`src/rtl/sa_sched_pkg.sv`:
```
// Shared types and helpers for the systolic-array tile scheduler.
// Holds the scheduler state enum, field widths and the job legality check.
package sa_sched_pkg;

  localparam int unsigned SCHED_TILE_W = 4;
  localparam int unsigned M_DIM_W      = 8;
  localparam int unsigned WD_CNT_W     = 16;

  typedef enum logic [2:0] {
    StIdle,
    StStart,
    StWait,
    StWb,
    StDone
  } sched_state_e;

  // A job is illegal if either tile count is zero or K is outside 1..max_k.
  function automatic logic job_illegal(input logic               m_zero,
                                       input logic               n_zero,
                                       input logic [M_DIM_W-1:0] k_dim,
                                       input logic [M_DIM_W-1:0] max_k);
    return m_zero || n_zero || (k_dim == '0) || (k_dim > max_k);
  endfunction

endpackage

```
`src/rtl/sa_sched_watchdog.sv`:
```
// WAIT-state watchdog for sa_tile_sched: counts WAIT cycles and flags expiry
// on the TIMEOUT-th one. Only instantiated when SA_SCHED_WATCHDOG_EN is defined.
module sa_sched_watchdog
  import sa_sched_pkg::*;
#(
  parameter int unsigned TIMEOUT = 1024
) (
  input  logic clk_i,
  input  logic rst_i,
  input  logic clear_i,
  input  logic count_i,
  output logic expired_o
);

  localparam logic [WD_CNT_W-1:0] Limit = WD_CNT_W'(TIMEOUT - 1);

  logic [WD_CNT_W-1:0] cnt_q;

  always_ff @(posedge clk_i) begin
    if (rst_i || clear_i) begin
      cnt_q <= '0;
    end else if (count_i && (cnt_q != Limit)) begin
      cnt_q <= cnt_q + WD_CNT_W'(1);
    end
  end

  assign expired_o = count_i && (cnt_q == Limit);

endmodule

```
`src/rtl/sa_tile_sched.sv`:
```
// Tile scheduler: walks an (M x K)*(K x N) product through the shared SA one
// output tile at a time, row-major. Optional watchdog: SA_SCHED_WATCHDOG_EN.
module sa_tile_sched
  import sa_sched_pkg::*;
#(
  parameter int unsigned SA_R    = 16,
  parameter int unsigned SA_C    = 16,
  parameter int unsigned MAX_K   = 128,
  parameter int unsigned TILE_W  = SCHED_TILE_W,
  parameter int unsigned TIMEOUT = 1024
) (
  input  logic               I_CLK,
  input  logic               I_SYNC_RST,
  input  logic               I_JOB_VLD,
  output logic               O_JOB_RDY,
  input  logic [TILE_W-1:0]  I_JOB_M_TILES,
  input  logic [TILE_W-1:0]  I_JOB_N_TILES,
  input  logic [M_DIM_W-1:0] I_JOB_K_DIM,
  output logic               O_SA_START,
  output logic [M_DIM_W-1:0] O_SA_M_DIM,
  output logic [TILE_W-1:0]  O_TILE_ROW,
  output logic [TILE_W-1:0]  O_TILE_COL,
  input  logic               I_SA_OUT_VLD,
  output logic               O_WB_VLD,
  input  logic               I_WB_RDY,
  output logic               O_BUSY,
  output logic               O_JOB_DONE,
  output logic               O_ERR
);

  sched_state_e       state_q;
  logic [TILE_W-1:0]  m_tiles_q, n_tiles_q, row_q, col_q;
  logic [M_DIM_W-1:0] k_dim_q;
  logic               err_q;
  logic               illegal, last_row, last_col, wd_expired;
  logic               unused_cfg;

  assign illegal  = job_illegal(I_JOB_M_TILES == '0, I_JOB_N_TILES == '0, I_JOB_K_DIM,
                                M_DIM_W'(MAX_K));
  assign last_row = (row_q == m_tiles_q - TILE_W'(1));
  assign last_col = (col_q == n_tiles_q - TILE_W'(1));

`ifdef SA_SCHED_WATCHDOG_EN
  sa_sched_watchdog #(
    .TIMEOUT(TIMEOUT)
  ) u_watchdog (
    .clk_i    (I_CLK),
    .rst_i    (I_SYNC_RST),
    .clear_i  (state_q == StStart),
    .count_i  (state_q == StWait),
    .expired_o(wd_expired)
  );
  assign unused_cfg = ^{SA_R, SA_C};
`else
  assign wd_expired = 1'b0;
  assign unused_cfg = ^{SA_R, SA_C, TIMEOUT};
`endif

  always_ff @(posedge I_CLK) begin
    if (I_SYNC_RST) begin
      state_q   <= StIdle;
      m_tiles_q <= '0;
      n_tiles_q <= '0;
      k_dim_q   <= '0;
      row_q     <= '0;
      col_q     <= '0;
      err_q     <= 1'b0;
    end else begin
      unique case (state_q)
        StIdle: begin
          if (I_JOB_VLD) begin
            m_tiles_q <= I_JOB_M_TILES;
            n_tiles_q <= I_JOB_N_TILES;
            k_dim_q   <= I_JOB_K_DIM;
            row_q     <= '0;
            col_q     <= '0;
            err_q     <= illegal;
            state_q   <= illegal ? StDone : StStart;
          end
        end
        StStart: state_q <= StWait;
        StWait: begin
          // A result in the expiry cycle still wins over the watchdog.
          if (I_SA_OUT_VLD) begin
            state_q <= StWb;
          end else if (wd_expired) begin
            err_q   <= 1'b1;
            state_q <= StDone;
          end
        end
        StWb: begin
          if (I_WB_RDY) begin
            if (last_row && last_col) begin
              state_q <= StDone;
            end else begin
              state_q <= StStart;
              if (last_col) begin
                col_q <= '0;
                row_q <= row_q + TILE_W'(1);
              end else begin
                col_q <= col_q + TILE_W'(1);
              end
            end
          end
        end
        StDone:  state_q <= StIdle;
        default: state_q <= StIdle;
      endcase
    end
  end

  assign O_JOB_RDY  = (state_q == StIdle);
  assign O_BUSY     = (state_q != StIdle);
  assign O_SA_START = (state_q == StStart);
  assign O_WB_VLD   = (state_q == StWb);
  assign O_JOB_DONE = (state_q == StDone);
  assign O_ERR      = err_q;
  assign O_SA_M_DIM = k_dim_q;
  assign O_TILE_ROW = row_q;
  assign O_TILE_COL = col_q;

endmodule

```
`config.mk`:
```
export PLATFORM = ihp-sg13g2
export DESIGN_NAME = sa_tile_sched
export DESIGN_NICKNAME = d
export VERILOG_FILES = /design/src/rtl/sa_sched_pkg.sv /design/src/rtl/sa_sched_watchdog.sv /design/src/rtl/sa_tile_sched.sv
export SDC_FILE = /design/constraint.sdc
export NUM_CORES = 1
export LEC_CHECK = 0
export ABC_CLOCK_PERIOD_IN_PS = 1400
export BUFFER_PORTS_ARGS = -buffer_cell sg13g2_buf_2
export CORE_MARGIN = 18
export CORE_UTILIZATION = 55
export DETAILED_ROUTE_END_ITERATION = 8
export PLACE_DENSITY = 0.82
export SYNTH_ARGS = -nofsm -noshare
export SYNTH_HDL_FRONTEND = slang
export SYNTH_SLANG_ARGS = --single-unit
```
`constraint.sdc`:
```
create_clock -name I_CLK -period 1.4 [get_ports I_CLK]
set_input_delay 0.14 -clock I_CLK [delete_from_list [all_inputs] [get_ports I_CLK]]
set_output_delay 0.14 -clock I_CLK [all_outputs]
set_load 0.05 [all_outputs]
```
---- After elaboration in Yosys (flattened, before gate mapping) ----
Index checks and enable logic that the tools add are counted.
word-level totals
  bits in registers ....................... 28
  input bits .............................. 21
  output and inout bits ................... 22
  logic and storage cells ................. 52
cells by class
  $add $sub $neg .......................... 4
  magnitude comparators ................... 1
  eq/ne operators ......................... 11
  mux-type cells .......................... 15
  reduce and logical (&&, ||, !) cells .... 14
operators by type and width
  operator               number
  $mux W4                7
  $pmux W4 S2            2
  $mux W3                5
  $pmux W3 S4            1
  $add A4 B1 Y4 const B  2
  $eq A4 B4 Y1           2
  $gt A8 B8 Y1 const B   1
  $logic_not A4 Y1       2
  $logic_not A8 Y1       1
  $sub A4 B1 Y4 const B  2
  $eq A3 B2 Y1 const B   2
  $ne A2 B2 Y1 const B   3
  $reduce_and A5 Y1      1
  $ne A2 B1 Y1 const B   2
  $reduce_and A4 Y1      1
  $eq A3 B1 Y1 const B   1
  $eq A3 B3 Y1 const B   1
  $logic_not A3 Y1       1
  $logic_or A1 B1 Y1     3
  $reduce_and A3 Y1      1
  $reduce_bool A3 Y1     1
  $reduce_and A2 Y1      1
  $reduce_bool A2 Y1     1
  $logic_and A1 B1 Y1    1

---- Depth between registers and ports, before layout ----
Gate-level depths: netlist of the first run.
  word-level depth ........................ 7
  depth in mapped cells ................... 8
  mapped depth without buffers ............ 6

---- Worst setup path after synthesis of the first run ----
OpenSTA, ideal clock, no wires.
  kind .................................... register -> register
  start ................................... register state_q[0]
  end ..................................... register k_dim_q[0] (netlist: O_SA_M_DIM[0])
  setup time .............................. 0.126 ns
  data arrival time ....................... 1.344 ns
  required time ........................... 1.274 ns
  path slack .............................. -0.070 ns
  cell stages (with the launch flop) ...... 8
  path buffers ............................ 1
  period minus slack after synthesis ...... 1.470 ns
  path through ............................ dfrbpq_1 > nor2_1 > inv_1 > nor2_1 > nand2_1 > buf_1 > nand2_1 > a21oi_1
between the ends
  longest elaborated chain between the ends .. 2
ends and longest elaborated chain
  element                             RTL line             source
  start, declared                     sa_tile_sched.sv:31  sched_state_e state_q;
  start signal, assigned              sa_tile_sched.sv:61  state_q <= StIdle;
  start signal, assigned              sa_tile_sched.sv:78  state_q <= illegal ? StDone : StStart;
  start signal, assigned              sa_tile_sched.sv:81  StStart: state_q <= StWait;
  $logic_not A3 Y1                    --
  named net O_JOB_RDY                 sa_tile_sched.sv:15  output logic O_JOB_RDY,
  $reduce_and A2 Y1 (no source line)  --
  end signal, assigned                sa_tile_sched.sv:64  k_dim_q <= '0;
  end signal, assigned                sa_tile_sched.sv:74  k_dim_q <= I_JOB_K_DIM;
  end, declared                       sa_tile_sched.sv:33  logic [M_DIM_W-1:0] k_dim_q;
The timed path passes the listed nets, and every way through them passes these cells.
A chain may end at the register's enable or synchronous reset.

---- Final worst setup path of the first run ----
  start ................................... register col_q[3] (netlist: O_TILE_COL[3])
  end ..................................... register state_q[2]
between the ends
  longest elaborated chain between the ends .. 5
ends and longest elaborated chain
  element                 RTL line              source
  start, declared         sa_tile_sched.sv:32   logic [TILE_W-1:0] m_tiles_q, n_tiles_q, row_q, col_q;
  start signal, assigned  sa_tile_sched.sv:101  col_q <= col_q + TILE_W'(1);
  $eq A4 B4 Y1            sa_tile_sched.sv:41   assign last_col = (col_q == n_tiles_q - TILE_W'(1));
  $logic_and A1 B1 Y1     sa_tile_sched.sv:93   if (last_row && last_col) begin
  $mux W3                 sa_tile_sched.sv:93
  $mux W3                 sa_tile_sched.sv:92   if (I_WB_RDY) begin
  $pmux W3 S4             sa_tile_sched.sv:69   unique case (state_q)
  end signal, assigned    sa_tile_sched.sv:78
  end signal, assigned    sa_tile_sched.sv:94   state_q <= StDone;
  end signal, assigned    sa_tile_sched.sv:96   state_q <= StStart;
No other way between the ends. The select of a mux whose other input is x is not followed.

==> results of run 1 <==
-- power by group --
group / internal, W / switching (W)
registers: 0.00123 / 0.0000649
logic: 0.000249 / 0.000482
clock network: 0.000132 / 0.000165
total: 0.00161 / 0.000712
-- state kept, by name, indices dropped and copies added (netlist names) --
register    cells
n_tiles_q       4
m_tiles_q       4
O_ERR           1
O_TILE_ROW      4
O_TILE_COL      4
state_q         3
O_SA_M_DIM      8
-- through the flow --
stage | instances | hold WS (ns)
2_1_floorplan | 240 | 0.246
6_report | 303 | 0.111
3_3_place_gp | 293 | 0.287
3_5_place_dp | 293 | 0.295
4_1_cts | 300 | 0.101
5_1_grt | 303 | 0.101
-- cell usage after synthesis, drive strengths merged --
library cell,number,area (µm²)
nand4,1,10.9
and2,6,54.4
dlygate4sd2,1,14.5
nand3,7,63.5
xor2,3,43.5
a21o,4,50.8
o21ai,10,90.7
or3,3,39.9
nor3,7,63.5
or4,1,14.5
a22oi,2,21.7
a21oi,21,191
or2,4,36.3
mux2,3,54.4
nor4,9,109
buf,8,74.4
nor2,14,102
inv,13,72.6
dfrbpq,28,1370
tiehi,1,7.26
nand3b,5,63.5
nand2b,5,45.4
a221oi,7,102
and3,1,12.7
xnor2,2,29.0
nand2,45,327
nor2b,2,18.1
-- routing by layer --
layer,track usage,part of all wire,vias up
Metal1,-,-,911
Metal2,0.197,0.51,770
Metal3,0.117,0.44,58
Metal4,0,0.041,2
Metal5,0,0.0050,-
-- final cells by class --
| type | count | area [µm²] |
|---|---|---|
| sequential | 28 | 1380 |
| timing repair buffer | 67 | 570 |
| inverter | 13 | 72.6 |
| fill | 283 | 1500 |
| multi-input combinational | 162 | 1550 |
| clock buffer | 5 | 72.6 |
| tie | 28 | 203 |
-- logic make-up after synthesis --
group / Yosys count
flops: 28
compound gates: 44
buf+inv: 22
mux: 3
simple gates: 110
other cells: 1
xor+xnor: 5
-- critical path, cell delays in order (launching register included) --
cell and delay [ns]:
dfrbpq_1 0.20, xnor2_1 0.14, and2_1 0.12, a221oi_1 0.13, or2_1 0.18, or3_2 0.22, a221oi_1 0.19
-- what timing repair did --
| item | 4_1_cts | 5_1_grt |
|---|---|---|
| pin swaps | 1 | 4 |
| endpoints found under the setup margin | 1 | 7 |
| setup buffers | 2 | 3 |
| resized for setup | 0 | 2 |
-- how the worst max path moves through the flow --
stage / start / end / slack, ns / cells after the start
final: O_TILE_COL[3] / state_q[2] / 0.07 / 6
after CTS: O_TILE_COL[2] / O_TILE_ROW[1] / 0.01 / 7
after floorplan: O_TILE_COL[3] / O_TILE_COL[0] / 0.002 / 6
after global placement: O_TILE_COL[3] / O_TILE_COL[0] / 0.1 / 6
after detailed placement: O_TILE_COL[2] / O_TILE_COL[0] / 0.02 / 6
after global routing: n_tiles_q[0] / state_q[2] / -0.009 / 6
==> results.yml, run 1 <==
sta:
  slew_headroom: 0.892
  fin_crit_ns: 1.33
  setup_ws_ns: 0.0704
  drv_fanout: 0
  hold_viol: 0
  drv_slew: 0
  clock.fmax_mhz: 752
  fin_setup_tns_ns: 0
  fin_crit_sh: 0.950
  finalSetupViolCount: 0
  tightest_slew_ns: 0.272
  clock_skew_ns: 0.00360
synth:
  synth_seq_area_share: 0.445
  yosys_register_bits: 28
  ys_warn_count: 1
  ys_types: 32
  synth_area_mm2: 0.00308
  syn_avg_cell_area_um2: 14.5
  synthMuxAreaShare: 0.0177
  synth-xor-area-share: 0.0235
  synth_simple_gate_area_frac: 0.311
  synth_comb_area_leader: "simple AND/OR/NAND/NOR gates"
  synth_cells: 213
  synth_compound_area_frac: 0.148
worst_setup_path:
  crit_path_start_kind: "flip-flop"
  endpoint_kind: "flip-flop"
  crit_path_max_fanout: 5
  crit_arrival_ns: 1.37
  critPathRequiredTime_ns: 1.44
  crit_type: "reg -> reg"
  worstReg2RegStart: "O_TILE_COL[3]"
  rr_worst_depth: 6
  r2r_end: "state_q[2]"
  r2r_setup_slack_ns: 0.07
outcome:
  outcome: "finished, final reports clean"
detailed_routing:
  wl_metal2_um: 3290
  antenna_left: 0
  dr_wl_metal3_um: 2810
  viasPerCell: 5.75
  drt_iter0_drc: 155
  vias: 1741
  wl_per_cell_um: 21.1
  wirelength_um: 6400
  remaining_drc_errors: 0
  drt_pre_antenna_iters: 4
  dr_wl_metal4_um: 262
power_and_ir_drop:
  max-vdd-ir-drop_v: 0.00897
  powerDensity_mw_per_mm2: 605
  p_total_w: 0.00232
  p_leak_nw: 106
grt:
  grt_overflow: 0
  grt_start_max_net_pins: 9
  first_global_vias: 1742
  antenna_found_initial: 0
  grt_pass1_wl_um: 10400
  grt_use_total: 0.0759
hold_path:
  min_to: "state_q[1]"
  hold_path.class: "in -> reg"
  min_path_cells: 2
  hold_path_startpoint: "I_SYNC_RST"
layout:
  layout_commonest_cell: "buf_2"
  drive_above_1_share: 0.188
  diodes: 0
  most-common-layout-cells: "buf_2 (46), nand2_1 (45), tiehi (28)"
  utilization: 0.719
  fin_nets: 326
  stdcell_area_mm2: 0.00384
  syn2layout_area_growth_pct: 24.5
clock_tree:
  cts.sinks: 28
  numCtsBuffers: 5
  ctsHtreeMaxLevel: 2
  cts_tree: "done"
  hold_buffers: 0
  cts-root-buf: "buf_4"
  cts.clk_slew.worst_paths_ns: 0.05
  clk_path_buf_depth: 2
  clock_latency_ns: 0.20
floorplanning:
  core-area_mm2: 0.00534
  initial_core_util: 0.577
  die_w_um: 111
  dieHeight_um: 111
  rows: 19
  tapCellCount: 0
  dieArea_mm2: 0.0123
  io_pins: 43
placement:
  dpl.hpwl_um: 5210
  placed_cell_area_mm2: 0.00372
  finalWeightedCongestion: 0.528
  io_buffer_count: 42
  dp_slack_ns: 0.0164
flow_run:
  drv_cap: 0
Power figures use the tool's default switching activity.
==> run 2, diff against run 1 <==
--- a/config.mk
+++ b/config.mk
@@ -5,12 +5,13 @@
 export SDC_FILE = /design/constraint.sdc
 export NUM_CORES = 1
 export LEC_CHECK = 0
+export ABC_AREA = 1
 export ABC_CLOCK_PERIOD_IN_PS = 1400
 export BUFFER_PORTS_ARGS = -buffer_cell sg13g2_buf_2
 export CORE_MARGIN = 18
-export CORE_UTILIZATION = 55
+export CORE_UTILIZATION = 54
 export DETAILED_ROUTE_END_ITERATION = 8
-export PLACE_DENSITY = 0.82
+export PLACE_DENSITY = 0.81
 export SYNTH_ARGS = -nofsm -noshare
 export SYNTH_HDL_FRONTEND = slang
 export SYNTH_SLANG_ARGS = --single-unit
==> results.yml, run 2 <==
grt:
  antenna_found_initial: 0
  grt_pass1_wl_um: 8890
  first_global_vias: 1488
  grt_overflow: 0
  grt_start_max_net_pins: 9
  grt_use_total: 0.0651
worst_setup_path:
  path_buf_inv: 1
  critPathRequiredTime_ns: 1.48
  endpoint_kind: "flip-flop"
  crit_path_max_fanout: 6
  crit_path_start_kind: "flip-flop"
  critPathMaxStageDelay_ns: 0.26
  cp_top_family: "simple AND/OR/NAND/NOR gates"
  crit_arrival_ns: 1.37
  slowest_stage: "dfrbpq_1"
  path_common_cell: "nand2_1"
  crit_type: "reg -> reg"
  worstPathCellList: "xor2_1 > nand2_1 > nand2_1 > nand2_2 > o21ai_1 > buf_1 > nand3_1 > nand2_1 > nand2_1 > nor2b_2"
floorplanning:
  dieArea_mm2: 0.0120
  rows: 19
  dieHeight_um: 110
  initial_core_util: 0.558
  io_pins: 43
  tapCellCount: 0
  core-area_mm2: 0.00524
  die_w_um: 110
synth:
  ys_types: 25
  yosys.cell_count.top_type: "dfrbpq_1"
  synth_seq_area_share: 0.469
  netlist.area_leader.share: 0.469
  synth_compound_area_frac: 0.170
  synth_simple_gate_area_frac: 0.220
  synth-xor-area-share: 0.0646
  synth_common_cells: "dfrbpq_1 (28), inv_1 (27), o21ai_1 (25), a21oi_1 (24), nand2_1 (24)"
  synth_comb_area_leader: "simple AND/OR/NAND/NOR gates"
  yosys_register_bits: 28
  synth_cells: 205
  syn_avg_cell_area_um2: 14.3
  ys_warn_count: 1
  netlist.top_cell.by_area: "dfrbpq_1"
  synthMuxAreaShare: 0
  synth_top_flop_cell: "dfrbpq_1"
  synthTopCellsByArea: "dfrbpq_1 (47%), o21ai_1 (7.8%), a21oi_1 (7.4%)"
  synth_area_mm2: 0.00292
layout:
  fill_cells: 279
  syn2layout_area_growth_pct: 23.9
  largest_register_ffs: 8
  diodes: 0
  most-common-layout-cells: "buf_2 (43), dfrbpq_1 (28), tiehi (28)"
  instances_no_fill: 285
  utilization: 0.691
  drive_above_1_share: 0.225
  layout_commonest_cell: "buf_2"
  fin_nets: 308
sta:
  fin_crit_ns: 1.29
  slew_headroom: 0.909
  finalSetupViolCount: 0
  clock_skew_ns: 0.00485
  grt_setup_unrepaired: "false"
  hold_viol: 0
  drv_fanout: 0
  drv_slew: 0
  clock.fmax_mhz: 777
  tightest_slew_ns: 0.229
  fin_setup_tns_ns: 0
  fin_crit_sh: 0.920
detailed_routing:
  drt_pre_antenna_iters: 4
  drt_iter0_drc: 65
  viasPerCell: 5.18
  wl_per_cell_um: 18.8
  antenna_left: 0
  remaining_drc_errors: 0
  wirelength_um: 5360
  vias: 1477
clock_tree:
  cts-root-buf: "buf_4"
  clk_path_buf_depth: 2
  ctsHtreeMaxLevel: 2
  numCtsBuffers: 5
  clock_latency_ns: 0.20
  hold_buffers: 0
  cts.sinks: 28
  cts.clk_slew.worst_paths_ns: 0.05
  post-cts-setup-buffers: 0
  cts_tree: "done"
  cts_resized: 0
placement:
  finalWeightedCongestion: 0.513
  io_buffer_count: 42
  dp.cells: 278
  dpl.hpwl_um: 4400
power_and_ir_drop:
  p_leak_nw: 116
  max-vdd-ir-drop_v: 0.00596
  powerDensity_mw_per_mm2: 863
flow_run:
  drv_cap: 0
outcome:
  outcome: "finished, final reports clean"
hold_path:
  hold_path.class: "in -> reg"
[run 2: changes by cell type after synthesis, moves of 4 or more]
| cell | before | now |
|---|---|---|
| buf_2 | 5 | 1 |
| inv_1 | 12 | 27 |
| a221oi_1 | 7 | 0 |
| nand2_1 | 45 | 24 |
| xnor2_1 | 2 | 11 |
| and2_1 | 6 | 0 |
| nor4_1 | 8 | 1 |
| or2_1 | 4 | 0 |
| nand3b_1 | 5 | 0 |
| o21ai_1 | 10 | 25 |
| nand2b_1 | 5 | 1 |
| nor2_2 | 0 | 5 |
[run 2: kinds of logic after synthesis]
logic type,count (synthesis)
simple gates,75
compound gates,53
buf+inv,35
flops,28
xor+xnor,13
other cells,1
[run 2: routing by layer]
metal,global-route usage,share of wire,wire (µm),up-vias
Metal5,0,0,0,-
Metal4,0,0.027,144,0
Metal3,0.0918,0.42,2250,31
Metal2,0.180,0.55,2960,623
Metal1,-,-,-,823
[run 2: area by class of cell]
type / instances / area [µm²] / share of cell area
tie: 28 / 203 / 0.0561
timing repair buffer: 53 / 463 / 0.128
sequential: 28 / 1370 / 0.379
multi-input combinational: 141 / 1330 / 0.367
clock buffer: 5 / 72.6 / 0.0200
inverter: 30 / 181 / 0.0501
[run 2: path summary, 6_finish.rpt]
check                start  cells past startpoint  slack, ns       endpoint
max          O_TILE_COL[1]                     10       0.11  O_TILE_ROW[3]
min             I_SYNC_RST                      2       0.09     state_q[2]
max reg2reg  O_TILE_COL[1]                     10       0.11  O_TILE_ROW[3]
min reg2reg   n_tiles_q[2]                      2       0.32   n_tiles_q[2]
[run 2: through the flow]
step | setup WS, ns | total power (W) | hold WS, ns | instance area (µm²)
after floorplan | 0.0639 | 0.00252 | 0.193 | 3120
after global placement | 0.169 | 0.00282 | 0.292 | 3530
after detailed placement | 0.123 | 0.00285 | 0.295 | 3530
after CTS | 0.111 | 0.00314 | 0.0817 | 3610
after global routing | 0.0165 | 0.00332 | 0.0766 | 3620
final | 0.112 | 0.00313 | 0.0920 | 3620
[run 2: report_power, final]
group	internal (W)	switching [W]	total (W)
combinational	0.000456	0.000871	0.00133
sequential	0.00139	0.000119	0.00151
clock	0.000132	0.000161	0.000294
